==> src/rtl/pipe_skid_stage_pkg.sv <==
// Shared definitions for the handshaked pipeline stage register: state
// encodings, the trace NOP word and the datapath widths used to size WIDTH.
package pipe_skid_stage_pkg;

  typedef enum logic [1:0] {
    PIPE_ST_EMPTY = 2'd0,
    PIPE_ST_ONE   = 2'd1,
    PIPE_ST_FULL  = 2'd2
  } pipeState_e;

  localparam logic [31:0] PIPE_NOP_INSTR = 32'h0000_0013;
  localparam int ARCH_WIDTH = 32;
  localparam int DATA_WIDTH = 64;

  function automatic logic [1:0] stateToOccupancy(input pipeState_e st);
    logic [1:0] occ;
    occ = 2'd0;
    case (st)
      PIPE_ST_ONE:  occ = 2'd1;
      PIPE_ST_FULL: occ = 2'd2;
      default:      occ = 2'd0;
    endcase
    return occ;
  endfunction

endpackage

==> src/rtl/pipe_skid_stage_sat_counter.sv <==
// Saturating event counter: counts up on inc, sticks at all-ones, clr wins.
module pipe_sat_counter #(
  parameter int CNT_W = 16
) (
  input  logic             clk,
  input  logic             rst,
  input  logic             inc,
  input  logic             clr,
  output logic [CNT_W-1:0] count
);

  logic [CNT_W-1:0] count_q;
  logic [CNT_W-1:0] count_d;

  always_comb begin
    count_d = count_q;
    if (clr) begin
      count_d = '0;
    end else if (inc && (count_q != {CNT_W{1'b1}})) begin
      count_d = count_q + 1'b1;
    end
  end

  always_ff @(posedge clk) begin
    if (rst) begin
      count_q <= '0;
    end else begin
      count_q <= count_d;
    end
  end

  assign count = count_q;

endmodule

==> src/rtl/pipe_skid_stage.sv <==
// Two-entry skid-buffered pipeline stage with registered in_ready, flush,
// occupancy and stall counter. Define PIPE_DEBUG_INSTR_EN to add trace words.
module pipe_skid_stage
  import pipe_skid_stage_pkg::*;
#(
  parameter int               WIDTH       = 64,
  parameter logic [WIDTH-1:0] RESET_VALUE = '0,
  parameter int               CNT_W       = 16
) (
  input  logic             clk,
  input  logic             rst,
  input  logic             flush,
  input  logic             in_valid,
  output logic             in_ready,
  input  logic [WIDTH-1:0] in_data,
  output logic             out_valid,
  input  logic             out_ready,
  output logic [WIDTH-1:0] out_data,
  output logic [1:0]       occupancy,
  output logic [CNT_W-1:0] stall_cycles,
`ifdef PIPE_DEBUG_INSTR_EN
  input  logic [31:0]      debug_in_instr,
  output logic [31:0]      debug_out_instr,
`endif
  input  logic             cnt_clr
);

  pipeState_e       state_q, state_d;
  logic [WIDTH-1:0] mainData_q, mainData_d;
  logic [WIDTH-1:0] skidData_q, skidData_d;
  logic             inReady_q;
  logic             accept;
  logic             pop;

  assign accept = in_valid && inReady_q;
  assign pop    = (state_q != PIPE_ST_EMPTY) && out_ready;

  // Next-state and entry movement; flush drops state but leaves payloads.
  always_comb begin
    state_d    = state_q;
    mainData_d = mainData_q;
    skidData_d = skidData_q;
    case (state_q)
      PIPE_ST_EMPTY: begin
        if (accept) begin
          state_d    = PIPE_ST_ONE;
          mainData_d = in_data;
        end
      end
      PIPE_ST_ONE: begin
        if (accept && pop) begin
          mainData_d = in_data;
        end else if (accept) begin
          state_d    = PIPE_ST_FULL;
          skidData_d = in_data;
        end else if (pop) begin
          state_d = PIPE_ST_EMPTY;
        end
      end
      PIPE_ST_FULL: begin
        if (pop) begin
          state_d    = PIPE_ST_ONE;
          mainData_d = skidData_q;
        end
      end
      default: state_d = PIPE_ST_EMPTY;
    endcase
    if (flush) begin
      state_d    = PIPE_ST_EMPTY;
      mainData_d = mainData_q;
      skidData_d = skidData_q;
    end
  end

  always_ff @(posedge clk) begin
    if (rst) begin
      state_q    <= PIPE_ST_EMPTY;
      mainData_q <= RESET_VALUE;
      skidData_q <= RESET_VALUE;
      inReady_q  <= 1'b1;
    end else begin
      state_q    <= state_d;
      mainData_q <= mainData_d;
      skidData_q <= skidData_d;
      inReady_q  <= (state_d != PIPE_ST_FULL);
    end
  end

`ifdef PIPE_DEBUG_INSTR_EN
  logic [31:0] mainInstr_q, mainInstr_d;
  logic [31:0] skidInstr_q, skidInstr_d;

  // Trace words shadow the payload moves; flush scrubs them back to NOP.
  always_comb begin
    mainInstr_d = mainInstr_q;
    skidInstr_d = skidInstr_q;
    if (flush) begin
      mainInstr_d = PIPE_NOP_INSTR;
      skidInstr_d = PIPE_NOP_INSTR;
    end else begin
      case (state_q)
        PIPE_ST_EMPTY: if (accept) mainInstr_d = debug_in_instr;
        PIPE_ST_ONE: begin
          if (accept && pop) mainInstr_d = debug_in_instr;
          else if (accept)   skidInstr_d = debug_in_instr;
        end
        PIPE_ST_FULL: if (pop) mainInstr_d = skidInstr_q;
        default: ;
      endcase
    end
  end

  always_ff @(posedge clk) begin
    if (rst) begin
      mainInstr_q <= PIPE_NOP_INSTR;
      skidInstr_q <= PIPE_NOP_INSTR;
    end else begin
      mainInstr_q <= mainInstr_d;
      skidInstr_q <= skidInstr_d;
    end
  end

  assign debug_out_instr = mainInstr_q;
`endif

  pipe_sat_counter #(
    .CNT_W(CNT_W)
  ) u_stallCounter (
    .clk  (clk),
    .rst  (rst),
    .inc  (out_valid && !out_ready),
    .clr  (cnt_clr),
    .count(stall_cycles)
  );

  assign in_ready  = inReady_q;
  assign out_valid = (state_q != PIPE_ST_EMPTY);
  assign out_data  = mainData_q;
  assign occupancy = stateToOccupancy(state_q);

endmodule

==> config.mk <==
export PLATFORM = ihp-sg13g2
export DESIGN_NAME = pipe_skid_stage
export DESIGN_NICKNAME = d
export VERILOG_FILES = /design/src/rtl/pipe_skid_stage_pkg.sv /design/src/rtl/pipe_skid_stage_sat_counter.sv /design/src/rtl/pipe_skid_stage.sv
export SDC_FILE = /design/constraint.sdc
export NUM_CORES = 1
export LEC_CHECK = 0
export ABC_AREA = 1
export BUFFER_PORTS_ARGS = -buffer_cell sg13g2_buf_2
export CAP_MARGIN = 0
export CORE_MARGIN = 25
export CORE_UTILIZATION = 45
export DETAILED_ROUTE_END_ITERATION = 8
export GPL_TIMING_DRIVEN = 1
export PLACE_DENSITY = 0.69
export SLEW_MARGIN = 20
export SYNTH_ARGS = -nofsm -noshare
export SYNTH_HDL_FRONTEND = slang
export SYNTH_SLANG_ARGS = --single-unit
==> constraint.sdc <==
create_clock -name clk -period 2.2 [get_ports clk]
set_input_delay 0.33 -clock clk [delete_from_list [all_inputs] [get_ports clk]]
set_output_delay 0.33 -clock clk [all_outputs]
set_load 0.1 [all_outputs]
# --- Word-level counts from Yosys, hierarchy flattened ---
# Cells that the tools add are included.
classes:
  n_reduce_logical: 12
  n_eq_ne: 7
  n_bitwise: 2
  add_sub_neg: 1
  n_mux: 12
ops:
  columns: ["op", "count"]
  rows:
  - ["two-way mux 64 bit", 3]
  - ["one-hot mux 64 bit (3 select lines)", 1]
  - ["adder 16 x 1 -> 16 bit (second input constant)", 1]
  - ["!= test 16 bit (second input constant)", 1]
  - ["two-way mux 2 bit", 6]
  - ["!= test 2 bit (second input constant)", 4]
  - ["one-hot mux 2 bit (3 select lines)", 1]
  - ["logical AND 1 bit", 5]
  - ["AND reduction 5 bit", 1]
  - ["one-hot mux 2 bit (2 select lines)", 1]
  - ["AND reduction 4 bit", 1]
  - ["nonzero test 3 bit", 1]
  - ["== test 2 x 1 -> 1 bit (second input constant)", 1]
  - ["== test 2 bit (second input constant)", 1]
  - ["zero test 2 bit", 1]
  - ["NOT 1 bit", 2]
  - ["nonzero test 2 bit", 1]
  - ["OR reduction 2 bit", 1]
  - ["zero test 1 bit", 1]
totals:
  elab_cells: 39
  regBits: 147
  input_bits: 70
  output_inout_bits: 84

# --- Longest topological paths before layout ---
# Gate-level depths: netlist (run 1).
depth:
  ltp_word: 8
  depth_mapped: 12
  mapped_depth_nobuf: 11

# --- Cells and area by module ---
# Synthesis (run 1) repeated with hierarchy kept, for this count alone.
hier_totals:
  cells_unflattened: 1106
  hier_area_um2: 15282.7
modules_own_cells:
  columns: ["module", "seq_area_each_um2", "instances", "cells_each", "area_per_inst_um2"]
  rows:
  - ["pipe_skid_stage", 6417.5, 1, 993, 13613.4]
  - ["pipe_sat_counter", 783.8, 1, 113, 1669.2]

# --- Worst setup path after synthesis (run 1) ---
# No wires, ideal clock.
synth_path:
  kind: "reg-to-reg"
  start: "reg u_stallCounter.count_q[0] (netlist: u_stallCounter.count[0])"
  end: "reg u_stallCounter.count_q[9] (netlist: u_stallCounter.count[9])"
  setup_ns: 0.122
  setup_slack_ns: 0.342
  arrival_time_ns: 1.735
  path_stages_with_launch: 13
  required_time_ns: 2.078
  cell_sequence: "dfrbpq_1 nand2_2 nor3_2 nand4_1 nor3_2 nand3_1 nor3_2 nand3_1 buf_4 buf_16 nand3_1 nand2_2 nor2_1"
synth_via:
  elab_chain_cells: 2
  word_cells_on_any_way: 3
  cone_classes: "add/sub (1); eq/ne (1); reduce/logical (1)"
synth_rtl:
  columns: ["item", "line_no", "source"]
  rows:
  - ["start: declaration", "pipe_skid_stage_sat_counter.sv:12", "logic [CNT_W-1:0] count_q;"]
  - ["start signal: assignment", "pipe_skid_stage_sat_counter.sv:28", "count_q <= count_d;"]
  - ["branches (longest 2 deep; another with adder 16 x 1 -> 16 bit)", null, null]
# Parallel ways; which one is timed is not known.
# A chain may end at the register's enable or synchronous reset.

# --- Final worst setup path (run 1) ---
layout_path:
  start: "reg u_stallCounter.count_q[0] (netlist: u_stallCounter.count[0])"
  end: "reg u_stallCounter.count_q[5] (netlist: u_stallCounter.count[5])"
# Same word-level chain as after synthesis.

==> results.sh, run 1 <==
export IMPL_routedWlPerCell_um=21.6
export IMPL_worstSkewPairLatency_ps=370
export IMPL_reg2reg_from="u_stallCounter.count[0]$_SDFFE_PP0P_"
export IMPL_die_w_um=216
export IMPL_ant_nets=0
export IMPL_cp_end_kind="register"
export IMPL_core_area_um2=26800
export IMPL_syn_avg_cell_area_um2=16.1
export IMPL_cp_max_fo=8
export IMPL_slew_headroom_pct=88.3
export IMPL_final_setup_viol_count=0
export IMPL_yosysWarningCount=1
export IMPL_clock_sinks=147
export IMPL_ys_types=21
export IMPL_status="finished, violations left"
export IMPL_port_buffer_count=153
export IMPL_cts_setup_buffers=0
export IMPL_p_leak_uw=0.732
export IMPL_diodes=0
export IMPL_maxCapViolations=0
export IMPL_ys_seq_area_share_pct=58.1
export IMPL_fmax_mhz=526
export IMPL_grtUsageTotal_pct=7.26
export IMPL_routed_wl_mm=25.1
export IMPL_cp_start_kind="register"
export IMPL_dp_hpwl_mm=19.8
export IMPL_rsz0062_at_grt="false"
export IMPL_firstDrtPassIters=4
export IMPL_start_util_pct=46.2
export IMPL_period_share_pct=86.5
export IMPL_grt_max_degree=17
export IMPL_antenna_found_initial=0
export IMPL_min_path_cells=2
export IMPL_tightest_slew_ps=292
export IMPL_final_common_cell="a21oi_1"
export IMPL_path_cells="nand2_2 > nor3_2 > nand4_1 > nor3_2 > nand3_1 > nor3_2 > nand3_1 > buf_1 > nand2_1 > nand2_1 > a21oi_1"
export IMPL_io_pin_count=154
export IMPL_path_buf_inv=1
export IMPL_dr_wl_metal4_um=304
export IMPL_hold_buffers=0
export IMPL_wl_metal2_mm=13.5
export IMPL_tap_cells=0
export IMPL_worstSetupPathType="register to register"
export IMPL_drive_above_1_share_pct=18.2
export IMPL_cts_resized=0
export IMPL_clock_skew_ps=4.00
export IMPL_numCtsBuffers=49
export IMPL_hold_end="state_q[0]$_SDFF_PP0_"
export IMPL_violations="fanout limit"
export IMPL_drv_fanout=1
export IMPL_die_y_um=216
export IMPL_regToRegSetupSlack_ps=300
export IMPL_clk_pin_slew_ps=30
export IMPL_layout_common_cells="a21oi_1, buf_2, dfrbpq_1, tiehi, o21ai_1"
export IMPL_worst_endpoint_arrival_ps=2140
export IMPL_place_gp_congestion=0.525
export IMPL_grt_overflow_total=0
export IMPL_cts_root_buf="buf_8"
export IMPL_crit_family="simple AND/OR/NAND/NOR gates"
export IMPL_p_per_area_nw_per_um2=451
export IMPL_finalNetCount=1224
export IMPL_vias=5921
export IMPL_synthCells=770
export IMPL_hold_viol_final=0
export IMPL_finish_instance_area_um2=16600
export IMPL_min_delay_start="rst"
export IMPL_totalNegativeSetupSlack_ps=0
export IMPL_drv_slew=0
export IMPL_synth_area_um2=12400
export IMPL_cp_common_cell="nor3_2"
export IMPL_rows=43
export IMPL_clk_path_buf_depth=3
export IMPL_drt_iter0_drc=248
export IMPL_vias_per_cell=5.08
export IMPL_cp_required_ps=2440
export IMPL_vdd_drop_max_mv=6.42
export IMPL_reg2regPathDepth=11
export IMPL_syn_to_final_growth_pct=34.0
export IMPL_min_delay_path_class="primary input to register"
export IMPL_place_area_um2=15000
export IMPL_wl_metal3_mm=11.3
export IMPL_route_detailed_drc=0
export IMPL_cts_tree="done"
export IMPL_crit_path_top_delay_cell="nand3_1"
export IMPL_finalCriticalPeriod_ps=1900
export IMPL_die_area_um2=46600
export IMPL_ys_ff_latch=147
export IMPL_max_stage_delay_ps=290
export IMPL_grt_pass1_vias=6179
export IMPL_h_tree_depth=5
export IMPL_reg2reg_to="u_stallCounter.count[5]$_SDFFE_PP0P_"
export IMPL_grt_pass1_wl_mm=38.8
-- worst register-to-register path: stages (launching register included) --
cell and delay, ps:
dfrbpq_1 240, nand2_2 90, nor3_2 140, nand4_1 170, nor3_2 140, nand3_1 190, nor3_2 140, nand3_1 290
buf_1 180, nand2_1 60, nand2_1 50, a21oi_1 70
-- where the power goes --
part	internal [µW]	switching [µW]	total, µW
Sequential	3740	29.5	3770
Combinational	137	469	606
Clock	2170	945	3120
-- registers in the layout, indices dropped and copies added, names as in the netlist --
signal / cells
skidData_q: 64
state_q: 2
in_ready: 1
u_stallCounter.count: 16
out_data: 64
-- final cells by class --
type / instances / area (µm²)
inverters: 84 / 457
flip-flops and latches: 147 / 7200
clock buffers: 49 / 1500
multi-input cells: 477 / 4220
tie cells: 147 / 1070
clock inverters: 13 / 70.8
fillers: 1430 / 10200
repair buffers: 248 / 2090
-- Yosys cell counts, drive strengths merged --
| master | n | share of area [%] |
|---|---|---|
| a21oi | 210 | 15 |
| dfrbpq | 147 | 58 |
| o21ai | 129 | 9.4 |
| inv | 84 | 3.7 |
| nor2 | 76 | 4.5 |
| buf | 61 | 4.1 |
| nand2 | 27 | 1.7 |
| nand3 | 13 | 0.95 |
| nor3 | 8 | 0.82 |
| xnor2 | 5 | 0.59 |
| nor2b | 3 | 0.22 |
| and2 | 2 | 0.15 |
| and3 | 1 | 0.10 |
| nand2b | 1 | 0.073 |
| nand4 | 1 | 0.088 |
| tiehi | 1 | 0.059 |
| xor2 | 1 | 0.12 |
-- per-stage QoR --
stage / power (µW) / instances / hold WS (ps) / util [%] / setup WS (ps)
global placement: 4400 / 1103 / 279 / 56.0 / 437
floorplan: 4230 / 916 / 269 / - / 342
finish: 7490 / 1165 / 113 / 61.9 / 297
detailed placement: 4400 / 1103 / 284 / 56.0 / 328
global route: 7700 / 1165 / 92.7 / 61.9 / 128
CTS: 7530 / 1165 / 97.1 / 61.9 / 306
-- cells by family after synthesis --
| kind of cell | count (synthesis) | share of synthesized area [%] |
|---|---|---|
| compound gates | 339 | 24.8 |
| xor+xnor | 6 | 0.703 |
| flops | 147 | 58.1 |
| simple gates | 132 | 8.55 |
| other cells | 1 | 0.0586 |
| buf+inv | 145 | 7.75 |
-- routing by layer --
layer / share of wire, % / global-route usage, %
Metal2: 54 / 17.7
Metal3: 45 / 11.9
Metal4: 1.2 / 0.154
Metal5: 0 / 0
-- worst max path at each step --
stage                                         startpoint                              endpoint  slack (ps)  depth (start not counted)
floorplan           u_stallCounter.count[0]$_SDFFE_PP0P_  u_stallCounter.count[9]$_SDFFE_PP0P_         340                         12
global placement    u_stallCounter.count[0]$_SDFFE_PP0P_  u_stallCounter.count[6]$_SDFFE_PP0P_         440                         11
finish              u_stallCounter.count[0]$_SDFFE_PP0P_  u_stallCounter.count[5]$_SDFFE_PP0P_         300                         11
global route        u_stallCounter.count[0]$_SDFFE_PP0P_  u_stallCounter.count[5]$_SDFFE_PP0P_         130                         11
detailed placement  u_stallCounter.count[0]$_SDFFE_PP0P_  u_stallCounter.count[5]$_SDFFE_PP0P_         330                         11
CTS                 u_stallCounter.count[0]$_SDFFE_PP0P_  u_stallCounter.count[5]$_SDFFE_PP0P_         310                         11
(Power assumes the default switching activity.)
==> inputs of run 2 (changes only) <==
--- a/config.mk
+++ b/config.mk
@@ -10,6 +10,7 @@
 export CAP_MARGIN = 0
 export CORE_MARGIN = 25
 export CORE_UTILIZATION = 45
+export CTS_BUF_LIST = sg13g2_buf_8
 export DETAILED_ROUTE_END_ITERATION = 8
 export GPL_TIMING_DRIVEN = 1
 export PLACE_DENSITY = 0.69
==> results.sh, run 2 (same netlist as run 1, synthesis figures left out) <==
export IMPL_vdd_drop_max_mv=5.27
export IMPL_routed_wl_mm=25.1
export IMPL_fmax_mhz=528
export IMPL_cp_max_fo=8
export IMPL_violations="fanout limit"
export IMPL_clock_skew_ps=4.12
export IMPL_finalNetCount=1224
export IMPL_grt_pass1_wl_mm=38.6
export IMPL_path_buf_inv=1
export IMPL_rows=43
export IMPL_dp_hpwl_mm=19.8
export IMPL_cp_start_kind="register"
export IMPL_drt_iter0_drc=239
export IMPL_route_detailed_drc=0
export IMPL_vias=5907
export IMPL_clk_pin_slew_ps=30
export IMPL_p_leak_uw=0.740
export IMPL_rsz0062_at_grt="false"
export IMPL_final_setup_viol_count=0
export IMPL_drv_slew=0
export IMPL_start_util_pct=46.2
export IMPL_hold_buffers=0
export IMPL_drv_fanout=1
export IMPL_dp_cells=1103
export IMPL_cp_required_ps=2370
export IMPL_finalCriticalPeriod_ps=1890
export IMPL_die_y_um=216
export IMPL_min_delay_path_class="primary input to register"
export IMPL_crit_family="simple AND/OR/NAND/NOR gates"
export IMPL_grt_overflow_total=0
export IMPL_vias_per_cell=5.07
export IMPL_drive_above_1_share_pct=18.2
export IMPL_antenna_found_initial=0
export IMPL_place_gp_congestion=0.525
export IMPL_n_fill_cell=1468
export IMPL_tap_cells=0
export IMPL_grt_pass1_vias=6159
export IMPL_io_pin_count=154
export IMPL_clk_path_buf_depth=3
export IMPL_slew_headroom_pct=88.3
export IMPL_totalNegativeSetupSlack_ps=0
export IMPL_cp_common_cell="nor3_2"
export IMPL_final_common_cell="a21oi_1"
export IMPL_tightest_slew_ps=293
export IMPL_clock_sinks=147
export IMPL_worstSkewPairLatency_ps=300
export IMPL_grtUsageTotal_pct=7.22
export IMPL_cts_setup_buffers=0
export IMPL_p_per_area_nw_per_um2=423
export IMPL_cts_tree="done"
export IMPL_grt_max_degree=17
export IMPL_fin_cells=1165
export IMPL_status="finished, violations left"
export IMPL_die_w_um=216
export IMPL_syn_to_final_growth_pct=31.2
export IMPL_numCtsBuffers=49
export IMPL_worst_endpoint_arrival_ps=2070
export IMPL_path_cells="nand2_2 > nor3_2 > nand4_1 > nor3_2 > nand3_1 > nor3_2 > nand3_1 > buf_1 > nand2_1 > nand2_1 > a21oi_1"
export IMPL_max_stage_delay_ps=290
export IMPL_period_share_pct=86.1
export IMPL_die_area_um2=46600
export IMPL_power_uw=6870
export IMPL_layout_common_cells="a21oi_1, buf_2, dfrbpq_1, tiehi, o21ai_1"
export IMPL_crit_path_top_delay_cell="nand3_1"
export IMPL_routedWlPerCell_um=21.5
export IMPL_diodes=0
export IMPL_firstDrtPassIters=4
export IMPL_worstSetupPathType="register to register"
export IMPL_cts_resized=0
export IMPL_cts_root_buf="buf_8"
export IMPL_cp_end_kind="register"
export IMPL_multi_input_area_um2=4220
export IMPL_hold_viol_final=0
export IMPL_h_tree_depth=5
export IMPL_core_area_um2=26800
export IMPL_port_buffer_count=153
export IMPL_seq_area_um2=7200
export IMPL_maxCapViolations=0
export IMPL_ant_nets=0
## run 2: changes by cell type in the layout (fill, tap and decap cells not counted)
cell    change
buf_8      +16
buf_16     -16
## run 2: cell type report
type                       count  share of cell area (%)
clock buffer                  49                    7.11
inverter                      84                    2.81
multi-input combinational    477                    26.0
sequential                   147                    44.3
clock inverter                13                   0.435
tie                          147                    6.56
timing repair buffer         248                    12.8
## run 2: layer usage
layer / vias up / wire (µm) / global-route usage [%] / part of all wire (%)
Metal2: 2529 / 13500 / 17.5 / 54
Metal1: 3324 / - / - / -
Metal5: - / 0 / 0 / 0
Metal4: 0 / 303 / 0.154 / 1.2
Metal3: 54 / 11300 / 11.9 / 45
## run 2: stage by stage
step / worst slack, ps / instance area [µm²] / hold WS (ps) / util, %
6_report: 305 / 16300 / 182 / 60.6
3_5_place_dp: 328 / 15000 / 284 / 56.0
3_3_place_gp: 437 / 15000 / 279 / 56.0
4_1_cts: 312 / 16300 / 159 / 60.6
5_1_grt: 135 / 16300 / 151 / 60.6
2_1_floorplan: 342 / 13500 / 269 / -
## run 2: power breakdown
group | switching (µW) | internal, µW | total, µW
registers | 29.5 | 3740 | 3770
logic | 469 | 137 | 606
clock network | 854 | 1650 | 2500
## run 2: final timing paths
check | from | end | slack [ps] | cells after the start
worst max-delay path | u_stallCounter.count[0]$_SDFFE_PP0P_ | u_stallCounter.count[5]$_SDFFE_PP0P_ | 310 | 11
worst min register to register | skidData_q[54]$_SDFFE_PP0P_ | skidData_q[54]$_SDFFE_PP0P_ | 290 | 2
worst max register to register | u_stallCounter.count[0]$_SDFFE_PP0P_ | u_stallCounter.count[5]$_SDFFE_PP0P_ | 310 | 11
worst min-delay path | rst | state_q[0]$_SDFF_PP0_ | 180 | 2
